===== src/rtl/speck_pkg.sv =====
`default_nettype none
// ============================================================
// Module : speck_pkg
// Brief  : Shared state encoding and sizing helpers for the SPECK CBC sequencer
// Rev    : 1.0 - initial release
// ============================================================
package speck_pkg;

  localparam int DEFAULT_TIMEOUT = 1023;

  typedef enum logic [1:0] {
    ST_IDLE  = 2'd0,
    ST_START = 2'd1,
    ST_WAIT  = 2'd2,
    ST_OUT   = 2'd3
  } state_t;

  // One cipher block is two SPECK words.
  function automatic int data_width(input int block_size);
    return 2 * block_size;
  endfunction

endpackage
`default_nettype wire


===== src/rtl/speck_cbc_decrypt_ctrl_if.sv =====
`default_nettype none
// ============================================================
// Module : speck_cbc_decrypt_ctrl_if
// Brief  : Valid/ready block stream used for ciphertext in and plaintext out
// Rev    : 1.0 - initial release
// ============================================================
interface speck_cbc_decrypt_ctrl_if #(
  parameter int DATA_W = 128
);
  logic              valid;
  logic              ready;
  logic [DATA_W-1:0] data;

  modport master (output valid, output data, input ready);
  modport slave  (input valid, input data, output ready);
endinterface
`default_nettype wire


===== src/rtl/speck_core_watchdog.sv =====
`default_nettype none
// ============================================================
// Module : speck_core_watchdog
// Brief  : Saturating cycle counter that flags when the core overstays TIMEOUT
// Rev    : 1.0 - initial release
// ============================================================
module speck_core_watchdog #(
  parameter int TIMEOUT = 1023
) (
  input  wire  clk,
  input  wire  rst_n,
  input  wire  clear,
  input  wire  enable,
  output logic expired
);

  localparam int                 CNT_W   = $clog2(TIMEOUT + 1);
  localparam logic [CNT_W-1:0]   c_limit = CNT_W'(TIMEOUT);
  localparam logic [CNT_W-1:0]   c_one   = CNT_W'(1);

  logic [CNT_W-1:0] r_count;

  always_ff @(posedge clk or negedge rst_n) begin
    if (!rst_n) begin
      r_count <= '0;
    end else if (clear) begin
      r_count <= '0;
    end else if (enable && (r_count != c_limit)) begin
      r_count <= r_count + c_one;
    end
  end

  assign expired = (r_count == c_limit);

endmodule
`default_nettype wire


===== src/rtl/speck_cbc_decrypt_ctrl.sv =====
`default_nettype none
// ============================================================
// Module : speck_cbc_decrypt_ctrl
// Brief  : Drives a SPECK ECB decrypt core one block at a time in CBC or ECB mode
// Rev    : 1.0 - initial release
// ============================================================
module speck_cbc_decrypt_ctrl
  import speck_pkg::*;
#(
  parameter  int BLOCK_SIZE = 64,
  parameter  int KEY_SIZE   = 128,
  parameter  int TIMEOUT    = DEFAULT_TIMEOUT,
  localparam int DATA_W     = data_width(BLOCK_SIZE)
) (
  input  wire                 clk,
  input  wire                 rst_n,
  input  wire                 cfg_load,
  input  wire  [KEY_SIZE-1:0] cfg_key,
  input  wire  [DATA_W-1:0]   cfg_iv,
  input  wire                 cfg_cbc,
  speck_cbc_decrypt_ctrl_if.slave  s,
  speck_cbc_decrypt_ctrl_if.master m,
  output logic                busy,
  output logic                err,
  output logic                core_start,
  output logic [KEY_SIZE-1:0] core_key,
  output logic [DATA_W-1:0]   core_ciphertext,
  input  wire  [DATA_W-1:0]   core_plaintext,
  input  wire                 core_active,
  input  wire                 core_ready
);

  state_t              r_state;
  logic                r_first;
  logic                r_cbc;
  logic                r_busy;
  logic                r_err;
  logic                r_core_start;
  logic                r_m_valid;
  logic [KEY_SIZE-1:0] r_key;
  logic [DATA_W-1:0]   r_ct;
  logic [DATA_W-1:0]   r_chain;
  logic [DATA_W-1:0]   r_out;

  logic                w_wd_clear;
  logic                w_wd_en;
  logic                w_expired;
  logic [DATA_W-1:0]   w_mask;

  assign w_wd_clear = (r_state == ST_START);
  assign w_wd_en    = (r_state == ST_WAIT);
  assign w_mask     = r_cbc ? r_chain : '0;

  // A config load in IDLE takes priority, so the block must not see ready that cycle.
  assign s.ready         = rst_n & (r_state == ST_IDLE) & ~cfg_load;
  assign m.valid         = r_m_valid;
  assign m.data          = r_out;
  assign busy            = r_busy;
  assign err             = r_err;
  assign core_start      = r_core_start;
  assign core_key        = r_key;
  assign core_ciphertext = r_ct;

  speck_core_watchdog #(
    .TIMEOUT (TIMEOUT)
  ) u_watchdog (
    .clk     (clk),
    .rst_n   (rst_n),
    .clear   (w_wd_clear),
    .enable  (w_wd_en),
    .expired (w_expired)
  );

  always_ff @(posedge clk or negedge rst_n) begin
    if (!rst_n) begin
      r_state      <= ST_IDLE;
      r_first      <= 1'b0;
      r_cbc        <= 1'b1;
      r_busy       <= 1'b0;
      r_err        <= 1'b0;
      r_core_start <= 1'b0;
      r_m_valid    <= 1'b0;
      r_key        <= '0;
      r_ct         <= '0;
      r_chain      <= '0;
      r_out        <= '0;
    end else begin
      case (r_state)
        ST_IDLE: begin
          if (cfg_load) begin
            r_key   <= cfg_key;
            r_cbc   <= cfg_cbc;
            r_chain <= cfg_iv;
            r_err   <= 1'b0;
          end else if (s.valid) begin
            r_ct         <= s.data;
            r_core_start <= 1'b1;
            r_busy       <= 1'b1;
            r_state      <= ST_START;
          end
        end
        ST_START: begin
          r_core_start <= 1'b0;
          r_first      <= 1'b1;
          r_state      <= ST_WAIT;
        end
        ST_WAIT: begin
          r_first <= 1'b0;
          // The first WAIT cycle may still carry ready from the previous operation.
          if (!r_first && core_ready) begin
            r_out     <= core_plaintext ^ w_mask;
            r_chain   <= r_ct;
            r_m_valid <= 1'b1;
            r_state   <= ST_OUT;
          end else if (w_expired) begin
            r_err   <= 1'b1;
            r_busy  <= 1'b0;
            r_state <= ST_IDLE;
          end
        end
        ST_OUT: begin
          if (m.ready) begin
            r_m_valid <= 1'b0;
            r_busy    <= 1'b0;
            r_state   <= ST_IDLE;
          end
        end
        default: begin
          r_state <= ST_IDLE;
        end
      endcase
    end
  end

  a_no_start_while_core_active : assert property (
    @(posedge clk) disable iff (!rst_n) r_core_start |-> !core_active
  );

endmodule
`default_nettype wire


===== src/flat_wrapper.sv =====
// flat-port wrapper written by rule: the top's interface ports become plain ports
module speck_cbc_decrypt_ctrl_flat import speck_pkg::*;
#(
  parameter  int BLOCK_SIZE = 64,
  parameter  int KEY_SIZE   = 128,
  parameter  int TIMEOUT    = DEFAULT_TIMEOUT,
  localparam int DATA_W     = data_width(BLOCK_SIZE)
)
  (clk, rst_n, cfg_load, cfg_key, cfg_iv, cfg_cbc, busy, err, core_start, core_key, core_ciphertext, core_plaintext, core_active, core_ready, s_valid, s_data, s_ready, m_valid, m_data, m_ready);
  speck_cbc_decrypt_ctrl_if #(.DATA_W(128)) s_i ();
  speck_cbc_decrypt_ctrl_if #(.DATA_W(128)) m_i ();
  input  wire clk;
  input  wire rst_n;
  input  wire cfg_load;
  input  wire  [KEY_SIZE-1:0] cfg_key;
  input  wire  [DATA_W-1:0] cfg_iv;
  input  wire cfg_cbc;
  output logic busy;
  output logic err;
  output logic core_start;
  output logic [KEY_SIZE-1:0] core_key;
  output logic [DATA_W-1:0] core_ciphertext;
  input  wire  [DATA_W-1:0] core_plaintext;
  input  wire core_active;
  input  wire core_ready;
  input wire logic [$bits(s_i.valid)-1:0] s_valid;
  input wire logic [$bits(s_i.data)-1:0] s_data;
  output wire logic [$bits(s_i.ready)-1:0] s_ready;
  output wire logic [$bits(m_i.valid)-1:0] m_valid;
  output wire logic [$bits(m_i.data)-1:0] m_data;
  input wire logic [$bits(m_i.ready)-1:0] m_ready;
  assign s_i.valid = s_valid;
  assign s_i.data = s_data;
  assign s_ready = s_i.ready;
  assign m_valid = m_i.valid;
  assign m_data = m_i.data;
  assign m_i.ready = m_ready;
  speck_cbc_decrypt_ctrl #(.BLOCK_SIZE(BLOCK_SIZE), .KEY_SIZE(KEY_SIZE), .TIMEOUT(TIMEOUT)) u_core (.clk(clk), .rst_n(rst_n), .cfg_load(cfg_load), .cfg_key(cfg_key), .cfg_iv(cfg_iv), .cfg_cbc(cfg_cbc), .s(s_i), .m(m_i), .busy(busy), .err(err), .core_start(core_start), .core_key(core_key), .core_ciphertext(core_ciphertext), .core_plaintext(core_plaintext), .core_active(core_active), .core_ready(core_ready));
endmodule

===== config.mk =====
export PLATFORM = asap7
export DESIGN_NAME = speck_cbc_decrypt_ctrl_flat
export DESIGN_NICKNAME = d
export VERILOG_FILES = /design/src/rtl/speck_pkg.sv /design/src/rtl/speck_cbc_decrypt_ctrl_if.sv /design/src/rtl/speck_core_watchdog.sv /design/src/rtl/speck_cbc_decrypt_ctrl.sv /design/src/flat_wrapper.sv
export SDC_FILE = /design/constraint.sdc
export NUM_CORES = 1
export LEC_CHECK = 0
export BUFFER_PORTS_ARGS = -buffer_cell BUFx2_ASAP7_75t_R
export CAP_MARGIN = 20
export CORE_MARGIN = 1
export CORE_UTILIZATION = 40
export CORNER = BC
export CTS_BUF_LIST = BUFx8_ASAP7_75t_R
export DETAILED_ROUTE_END_ITERATION = 10
export HOLD_SLACK_MARGIN = 15.0
export PLACE_DENSITY = 0.64
export SLEW_MARGIN = 20
export SYNTH_ARGS = -nofsm -noshare
export SYNTH_HDL_FRONTEND = slang
export SYNTH_SLANG_ARGS = --single-unit

===== constraint.sdc =====
# times in ps, capacitances in fF
create_clock -name clk -period 240 [get_ports clk]
set_clock_uncertainty 5 [all_clocks]
set_input_delay 0 -clock clk [delete_from_list [all_inputs] [get_ports clk]]
set_output_delay 0 -clock clk [all_outputs]
set_load 3 [all_outputs]

==> Yosys cells after proc, flatten, opt, wreduce, memory -nomap -nowiden <==
Index checks and enable logic that the tools add are counted.
{ "classes": {"add_sub_neg": 1, "n_mul": 0, "div_mod_pow": 0, "order_cmp": 0, "eq_ne": 13, "n_shift": 0, "mux": 26, "bitwise_logic": 4, "reduce_logical": 19} }
{ "op_table": {"columns": ["operator", "n"], "rows": [
  ["128-bit two-way mux", 3],
  ["128-bit case mux with 2 select lines", 1],
  ["128-bit bitwise XOR", 1],
  ["10-bit two-way mux", 2],
  ["3-bit AND reduction", 4],
  ["10-bit by 1-bit adder with 10-bit output (second input constant)", 1],
  ["10-bit equality test (second input constant)", 1],
  ["2-bit two-way mux", 5],
  ["10-bit inequality test (second input constant)", 1],
  ["2-bit inequality test (second input constant)", 5],
  ["2-bit nonzero test", 5],
  ["1-bit two-way mux", 9],
  ["1-bit case mux with 2 select lines", 4],
  ["2-bit case mux with 4 select lines", 1],
  ["4-bit AND reduction", 2],
  ["6-bit AND reduction", 1],
  ["2-bit equality test (second input constant)", 2],
  ["2-bit by 1-bit inequality test with 1-bit output (second input constant)", 2],
  ["2-bit AND reduction", 2],
  ["3-bit by 1-bit inequality test with 1-bit output (second input constant)", 1],
  ["1-bit case mux with 3 select lines", 1],
  ["3-bit nonzero test", 1],
  ["1-bit bitwise AND", 2],
  ["2-bit by 1-bit equality test with 1-bit output (second input constant)", 1],
  ["other kinds (4)", 5]
]} }
{ "totals": {"register_bits": 530, "latch_bits": 0, "ramBits": 0, "mem_bits_ro": 0, "out_inout_bits": 389, "word_cells": 75, "n_memories": 0} }

==> Logic depth before layout (Yosys ltp) <==
Gate-level depths: netlist of run 1.
{ "depth": {"ltp_word": 4, "mapped_depth": 7} }

==> Hierarchy <==
A second synthesis of run 1 with hierarchy kept.
{ "unflattened": {"hier_cells": 2866, "area_unflattened_um2": 398.267} }
{ "modules_own_cells": {"columns": ["mod", "n_inst", "cells_each", "area_per_inst_um2", "seq_area_each_um2"], "rows": [
  ["speck_cbc_decrypt_ctrl", 1, 2811, 390.161, 197.122],
  ["speck_core_watchdog", 1, 55, 8.106, 3.791]
]} }

==> Worst setup path after synthesis of run 1 <==
No wires, ideal clock.
{ "synth_timing": {"kind": "register to register", "startpoint": "register u_core.r_state[0]", "endpoint": "register u_core.r_out[80] (netlist: u_core.m.data[80])", "setup_ps": 15.2, "arrival_time_ps": 175.0, "required_time_ps": 219.8, "path_slack_ps": 44.8, "stages_incl_launch_ff": 6, "synth_period_minus_slack_ps": 195.2, "path_cell_list": "DFFASRHQNx1 > INVx1 > OR3x1 > BUFx3 > BUFx2 > AOI21x1"} }
{ "synth_via": {"elab_chain_len": 2} }
{ "synth_lines": {"columns": ["item", "line", "rtl"], "rows": [
  ["start, declared", "speck_cbc_decrypt_ctrl.sv:33", "state_t r_state;"],
  ["start signal, assigned", "speck_cbc_decrypt_ctrl.sv:76", "r_state <= ST_IDLE;"],
  ["start signal, assigned", "speck_cbc_decrypt_ctrl.sv:99", "r_state <= ST_START;"],
  ["start signal, assigned", "speck_cbc_decrypt_ctrl.sv:105", "r_state <= ST_WAIT;"],
  ["2-bit equality test", "speck_cbc_decrypt_ctrl.sv:88", "case (r_state)"],
  ["2-bit AND reduction (no line)", null, null],
  ["end signal, assigned", "speck_cbc_decrypt_ctrl.sv:111", "r_out <= core_plaintext ^ w_mask;"],
  ["end, declared", "speck_cbc_decrypt_ctrl.sv:43", "logic [DATA_W-1:0] r_out;"]
]} }
No other way between the ends.
A chain may end at the register's enable or synchronous reset.

==> Worst setup path after layout of run 1 <==
{ "layout_timing": {"startpoint": "register u_core.r_state[1]", "endpoint": "register u_core.r_chain[6]"} }
{ "layout_via": {"elab_chain_len": 3, "elab_cells_between_ends": 7, "cone_classes": "eq/ne (3); mux (1); reduce/logical (3)"} }
{ "layout_lines": {"columns": ["item", "line", "rtl"], "rows": [
  ["2-bit equality test or 2-bit zero test (tied branches)", "speck_cbc_decrypt_ctrl.sv:88", null],
  ["2-bit by 1-bit inequality test with 1-bit output (no line) (tied with other cells)", null, null],
  ["3-bit AND reduction (no line)", null, null],
  ["end signal, assigned", "speck_cbc_decrypt_ctrl.sv:93", "r_chain <= cfg_iv;"],
  ["end signal, assigned", "speck_cbc_decrypt_ctrl.sv:112", "r_chain <= r_ct;"],
  ["end, declared", "speck_cbc_decrypt_ctrl.sv:42", "logic [DATA_W-1:0] r_chain;"]
]} }
Parallel ways exist; a longest one is shown, timed or not.

==> results of run 1 <==
## routing by layer
metal	track usage, %	up-vias	part of all wire (%)
M3	26.59	4266	49
M5	6.255	20	6.8
M1	-	15120	-
M4	7.191	800	16
M2	28.73	22120	28
M6	0	12	0.020
M7	0	-	0.12
## power breakdown
| group | internal, mW | switching, mW | total [mW] |
|---|---|---|---|
| registers | 5.55 | 1.07 | 6.61 |
| logic | 5.35 | 6.06 | 11.4 |
| clock network | 1.53 | 1.28 | 2.82 |
| total | 12.4 | 8.41 | 20.8 |
## worst paths after layout
check,slack [ps],cells after the start,startpoint,to
hold reg to reg,34,1,u_core.m.data[125],u_core.m.data[125]
setup / recovery,-5,6,u_core.r_state[1],u_core.r_chain[6]
hold / removal,-28,5,cfg_key[120],u_core.core_key[120]
setup reg to reg,-5,6,u_core.r_state[1],u_core.r_chain[6]
max in group asynchronous,126,10,rst_n,u_core.core_ciphertext[103]
min in group asynchronous,31,8,rst_n,u_core.r_cbc
## through the flow
step	hold slack (ps)	TNS, ps	cells	cell area, um^2	power, mW
after floorplan	-30.79	0	3260	409.1	13.90
after global placement	5.739	0	4363	477.6	16.26
after detailed placement	5.636	0	4363	477.6	16.34
after CTS	-54.44	0	5362	558.4	19.67
after global routing	-32.40	-19.75	6441	637.3	21.38
final	-27.95	-11.70	6441	637.3	20.84
## final cells by class
cell class / instances / area (um^2) / share of cell area [%]
Clock buffer: 80 / 14.00 / 2.196
Clock inverter: 25 / 1.414 / 0.2219
Inverter: 401 / 17.58 / 2.759
Multi-Input combinational cell: 1612 / 150.1 / 23.55
Sequential cell: 530 / 200.9 / 31.53
Tap cell: 286 / 8.340 / 1.309
Tie cell: 530 / 23.18 / 3.638
Timing Repair Buffer: 2977 / 221.8 / 34.80
## layout by cell type, fill, tap and decap left out, types with 7 or more instances in the layout
cell / n
AO21x1: 519
INVx1: 414
BUFx6f: 37
NOR2x1: 134
OAI21x1: 129
BUFx2: 2875
AND2x2: 260
BUFx8: 83
AND3x1: 262
OR3x1: 135
OR4x1: 7
BUFx3: 59
DFFASRHQNx1: 530
AOI21x1: 130
TIEHIx1: 530
## state kept, by name, summed over array words and instances (netlist names), 2 cells and up
register / cells
u_core.core_ciphertext: 128
u_core.core_key: 128
u_core.m.data: 128
u_core.r_chain: 128
u_core.r_state: 2
u_core.u_watchdog.r_count: 10
## kinds of logic (layout without fill, tap and decap cells)
family,Yosys count,in the layout,share of synthesized area (%)
compound gates,793,793,20.10
fa+ha+maj,1,1,0.03400
buf+inv,588,3483,9.089
flops,530,530,52.05
other cells,1,530,0.01133
simple gates,818,818,18.72
## critical path: stages (launching register included)
cell	delay (ps)
DFFASRHQNx1	54
BUFx3	26
INVx4	13
BUFx6f	18
AND3x1	36
AO21x1	13
AO21x1	14
## what timing repair did
item	4_1_cts	5_1_grt
setup endpoints to repair	0	70
setup buffers	0	2
endpoints found under the hold margin	967	519
hold buffers	894	1077
==> results.yml, run 1 <==
clock_tree:
  cts_buffers: 66
  ctsLongestPathBuffers: 3
  htreeDepth: 3
  path_clk_slew_ps: 12
  insertion_delay_ps: 71
  clockRootBuffer: "BUFx8"
  cts_tree: "done"
  clock-sinks: 530
setup_path:
  required_ps: 290
  arrival_ps: 295
  cp_max_fo: 47
  critPathCaptureType: "flop"
  critPathLaunchType: "flop"
  crit_type: "reg -> reg"
outcome:
  status: "finished with violations"
  violations: "negative hold slack, negative setup slack"
synth:
  synth-main-ff-cell: "DFFASRHQNx1"
  synth.largest_area_cell: "DFFASRHQNx1"
  syn_area_um2: 386.0
  synth.top_cell.area_share_pct: 52.05
  synthCells: 2731
  synthArstFlopShare_pct: 100.0
  synth_seq_cells: 530
  yosysMostFrequentCell: "DFFASRHQNx1"
  synthDistinctLibCells: 31
  yosysSeqAreaShare_pct: 52.05
  yosysWarnings: 1
  avgSynthCellArea_um2: 0.1413
  synthTopCellsByArea: "DFFASRHQNx1, AO21x1, AND3x1"
  synth_commonest_cells: "DFFASRHQNx1, AO21x1, INVx1"
die:
  core_um2: 954.1
  rows: 114
  num_io_pins: 909
  die_x_um: 33.06
  die_h_um: 33.06
  initial_utilization_pct: 40.46
  die-area_mm2: 0.001093
routing:
  via_per_inst: 6.573
  wl_m2_mm: 4.240
  vias: 42340
  drt-wirelength-per-cell_um: 2.369
  drt-pass1-iter-count: 4
  drt_wl_total_mm: 15.26
  drtIter0Drc: 932
  wl_m3_mm: 7.476
  routed-wl-m4_mm: 2.473
  ant_nets: 0
  drcViolationCount: 0
sta:
  whs_ps: -27.95
  relSlewSlack_pct: 36.22
  tightestPinTransition_ps: 204.1
  slew_viol_final: 0
  period_share_pct: 102.1
  max_freq_ghz: 4.083
  finalSetupViolations: 6
  period_needed_ps: 244.9
  finalHoldViolCount: 339
  fin_ws_ps: -4.940
final_layout:
  n_antenna_cell: 0
  syn_to_final_growth_pct: 65.11
  nets: 6638
  drive_above_1_share_pct: 54.39
  nFillCells: 4229
  fin_util_pct: 66.80
place:
  preCtsSetupSlack_ps: 14.27
  port-buffer-count: 907
  gp_congestion: 0.6040
  dp_hpwl_mm: 9.162
global_routing:
  overflow: 0
  grt_max_degree: 89
  track_usage_pct: 13.86
  grt_pass1_vias: 32890
  grt_pass1_wl_mm: 19.08
pwr:
  powerDensity_mw_per_mm2: 32710
  leakagePower_nw: 323.8
  ir_drop_mv: 10.62
hold_path:
  hold_class: "in -> reg"
job:
  maxCapViolations: 0
(Power assumes the default switching activity.)
==> run 2: changes to the inputs <==
clock period = 320 ps   (was 240 ps; I/O delays follow)
==> results.yml, run 2 (synthesis results as in run 1) <==
outcome:
  status: "finished with violations"
  violations: "negative hold slack, negative setup slack"
final_layout:
  nets: 6602
  design_area_um2: 633.3
  nFillCells: 4486
  final_cell_mix: "BUFx2, DFFASRHQNx1, TIEHIx1"
  fin_util_pct: 66.38
  n_antenna_cell: 0
  final_common_cell: "BUFx2"
  syn_to_final_growth_pct: 64.08
  drive_above_1_share_pct: 53.99
routing:
  ant_nets: 0
  drt-wirelength-per-cell_um: 2.202
  via_per_inst: 6.336
  vias: 40590
  drcViolationCount: 0
  drtIter0Drc: 789
  drt_wl_total_mm: 14.11
  drt-pass1-iter-count: 4
die:
  rows: 114
  die_h_um: 33.06
  die-area_mm2: 0.001093
  core_um2: 954.1
  initial_utilization_pct: 40.46
  num_io_pins: 909
  die_x_um: 33.06
clock_tree:
  insertion_delay_ps: 70
  ctsLongestPathBuffers: 3
  htreeDepth: 3
  cts_buffers: 67
  clock-sinks: 530
  clockRootBuffer: "BUFx8"
  cts_tree: "done"
  path_clk_slew_ps: 11
global_routing:
  overflow: 0
  grt_pass1_wl_mm: 19.04
  grt_max_degree: 106
  track_usage_pct: 13.89
  grt_pass1_vias: 32460
pwr:
  powerDensity_mw_per_mm2: 26570
  p_total_mw: 16.83
  leakagePower_nw: 323.4
  ir_drop_mv: 8.671
sta:
  slew_viol_final: 0
  period_share_pct: 100.8
  relSlewSlack_pct: 6.927
  fin_ws_ps: -2.577
  finalSetupViolations: 8
  tns_ps: -12.65
  whs_ps: -45.17
  tightestPinTransition_ps: 297.8
  period_needed_ps: 322.6
  rsz0062_at_grt: "no"
  max_freq_ghz: 3.100
  finalHoldViolCount: 267
setup_path:
  critPathLaunchType: "flop"
  crit_type: "reg -> reg"
  cp_top_family: "simple AND/OR/NAND/NOR gates"
  reg2reg_depth: 6
  arrival_ps: 382
  critical_path.most_common_cell: "BUFx2"
  critPathCaptureType: "flop"
  cp_max_fo: 105
  path_depth: 6
  cp_num_buf_inv: 3
  max_stage_delay_ps: 60
  crit_path_cell_trace: "AND3x4 > BUFx6f > AND2x2 > BUFx2 > AO21x1 > BUFx2"
  slowest_stage: "DFFASRHQNx1"
  required_ps: 380
job:
  maxCapViolations: 0
place:
  dpl_cell_area_um2: 474.2
  port-buffer-count: 907
  dp_hpwl_mm: 8.901
  gp_congestion: 0.5982
hold_path:
  hold-path-cell-count: 4
  hold_class: "in -> reg"
## run 2: changes by cell type in the layout (fill, tap and decap cells not counted), sizes merged
cell,previous run,this run
BUF,3057,3021
INV,426,428
## run 2: layout make-up
cell class                 instances  area, um^2  area share [%]
inverter                         401       17.57           2.774
tie                              530       23.18           3.660
clock inverter                    27       1.268          0.2003
multi-input combinational       1612       150.0           23.68
clock buffer                      81       14.17           2.238
sequential                       530       200.9           31.72
timing repair buffer            2940       217.9           34.40
tap                              286       8.340           1.317
## run 2: path summary, 6_finish.rpt
path                                          start             endpoint  slack [ps]
worst max-delay path              u_core.r_state[1]  u_core.core_key[53]          -3
worst min-delay path            core_plaintext[113]   u_core.m.data[113]         -45
max in group asynchronous                     rst_n   u_core.m.data[126]         183
worst max register to register    u_core.r_state[1]  u_core.core_key[53]          -3
worst min register to register    u_core.m.data[61]    u_core.m.data[61]          34
min in group asynchronous                     rst_n  u_core.core_key[33]          39
## run 2: worst register-to-register path, stage by stage (launching register included)
cell	delay [ps]
DFFASRHQNx1	60
AND3x4	39
BUFx6f	26
AND2x2	141
BUFx2	15
AO21x1	16
BUFx2	14
## run 2: through the flow
step                      setup slack [ps]  cells
after global routing                 9.249   6407
after CTS                            33.65   5336
after global placement               55.29   4337
after detailed placement             48.12   4337
after floorplan                      124.8   3260
final                               -2.577   6407
## run 2: per-layer routing
metal | vias up | wire [um] | track usage [%]
M7 | - | 1 | 0.1210
M6 | 10 | 2 | 0
M5 | 16 | 936 | 6.748
M4 | 722 | 2176 | 7.395
M3 | 3513 | 6895 | 26.48
M2 | 21280 | 4096 | 28.33
M1 | 15050 | - | -
## run 2: power by group
part	internal, mW	total (mW)	switching [mW]
clock network	1.16	2.09	0.933
registers	4.16	4.94	0.773
logic	5.03	9.80	4.77
## run 2: timing repair
action,in CTS,in global routing
endpoints found under the hold margin,1049,519
setup endpoints to repair,0,5
setup buffers,0,1
hold buffers,891,1069
==> run 3: changes to the inputs <==
REMOVE_ABC_BUFFERS = 1   (was not set)
==> results.yml, run 3 (synthesis results as in run 1) <==
sta:
  finalHoldViolCount: 267
  max_freq_ghz: 3.205
  fin_ws_ps: 8.005
  relSlewSlack_pct: 29.84
  slew_viol_final: 0
  finalSetupViolations: 0
  tns_ps: 0
  period_share_pct: 97.50
  whs_ps: -44.59
  tightestPinTransition_ps: 224.5
  period_needed_ps: 312.0
final_layout:
  final_cell_mix: "BUFx2, DFFASRHQNx1, TIEHIx1"
  n_antenna_cell: 0
  syn_to_final_growth_pct: 65.08
  final_common_cell: "BUFx2"
  instances_no_fill: 6436
  nets: 6622
  drive_above_1_share_pct: 54.28
hold_path:
  hold_class: "in -> reg"
  hp-start: "core_plaintext[15]"
setup_path:
  critPathCaptureType: "flop"
  reg2reg_depth: 7
  reg2reg_from: "u_core.r_state[0]"
  setup.worst_path.end: "u_core.r_chain[98]"
  path_depth: 7
  crit_start: "u_core.r_state[0]"
  crit_path_cell_trace: "BUFx6f > NAND2x2 > BUFx24 > AO21x1 > BUFx2 > AO21x1 > BUFx2"
  slowest_stage: "DFFASRHQNx1"
  critPathLaunchType: "flop"
  cp_top_family: "buffers and inverters"
  required_ps: 369
  crit_type: "reg -> reg"
  cp_max_fo: 83
  arrival_ps: 361
  cp_num_buf_inv: 4
  rrSetupSlack_ps: 8
  max_stage_delay_ps: 64
  reg2reg_to: "u_core.r_chain[98]"
outcome:
  violations: "negative hold slack"
  status: "finished with violations"
clock_tree:
  clockRootBuffer: "BUFx8"
  post_cts_resized: 0
  insertion_delay_ps: 71
  ctsLongestPathBuffers: 3
  cts_buffers: 66
  clock-sinks: 530
  cts_tree: "done"
  path_clk_slew_ps: 11
  htreeDepth: 3
pwr:
  powerDensity_mw_per_mm2: 26660
  leakagePower_nw: 327.1
  p_total_mw: 16.99
  ir_drop_mv: 9.335
place:
  port-buffer-count: 907
  preCtsSetupSlack_ps: 54.50
  dp.cells: 4346
  gp_congestion: 0.5941
  dp_hpwl_mm: 9.023
die:
  num_io_pins: 909
  core_um2: 954.1
  die_x_um: 33.06
  initial_utilization_pct: 40.46
  die-area_mm2: 0.001093
  rows: 114
  die_h_um: 33.06
routing:
  ant_nets: 0
  drcViolationCount: 0
  via_per_inst: 6.446
  drt_wl_total_mm: 14.45
  drtIter0Drc: 793
  vias: 41490
  drt-wirelength-per-cell_um: 2.245
  drt-pass1-iter-count: 4
global_routing:
  grt_max_degree: 111
  m2_usage_pct: 29.88
  overflow: 0
  grtUsagem3_pct: 26.01
  grt_pass1_vias: 32250
  m4_usage_pct: 7.873
  grt-busiest-layer: "M2"
  grt_pass1_wl_mm: 19.18
  track_usage_pct: 14.02
job:
  maxCapViolations: 0
==> run 3: worst min-delay path by stage <==
stage / to / slack [ps] / depth (start not counted)
floorplan: u_core.r_cbc / -31 / 0
global placement: u_core.m.data[86] / 0.8 / 1
detailed placement: u_core.m.data[86] / -8 / 1
CTS: u_core.core_key[69] / -57 / 3
global route: u_core.r_chain[116] / -49 / 3
finish: u_core.m.data[15] / -45 / 4
==> run 3: layout make-up <==
| class | instances | area [um^2] |
|---|---|---|
| flip-flops and latches | 530 | 200.9 |
| tie cells | 530 | 23.18 |
| inverters | 401 | 17.57 |
| repair buffers | 2961 | 220.1 |
| fillers | 4492 | 316.9 |
| clock buffers | 89 | 15.57 |
| multi-input cells | 1612 | 150.1 |
| well taps | 286 | 8.340 |
| clock inverters | 27 | 1.458 |
==> run 3: tightest hold or removal path: stages <==
cell	delay, ps
BUFx2	12
OAI21x1	5
AND3x1	17
AOI21x1	6
==> run 3: repair_timing <==
action                                 CTS  global route
endpoints found under the hold margin  781           519
setup buffers                            0             2
hold buffers                           896          1076
setup endpoints to repair                0             1
==> run 3: layer usage <==
| metal | part of all wire (%) | wire (um) | vias to the layer above |
|---|---|---|---|
| M1 | - | - | 15100 |
| M2 | 30 | 4312 | 21760 |
| M3 | 48 | 6884 | 3910 |
| M4 | 17 | 2400 | 698 |
| M5 | 5.8 | 843 | 14 |
| M6 | 0.035 | 5 | 10 |
| M7 | 0 | 0 | - |
==> run 3: power breakdown <==
| part | leakage [nW] | internal (mW) | switching (mW) |
|---|---|---|---|
| registers | 61.3 | 4.16 | 0.782 |
| clock network | 14.3 | 1.27 | 0.976 |
| logic | 252 | 5.00 | 4.79 |
==> run 3: metrics by stage <==
stage               hold WS [ps]  utilization [%]  area (um^2)
CTS                       -57.22            58.54        558.5
floorplan                 -30.79                -        391.6
global placement          0.7990            49.85        475.6
global route              -49.40            66.78        637.2
detailed placement        -7.806            49.91        476.2
finish                    -44.59            66.78        637.2
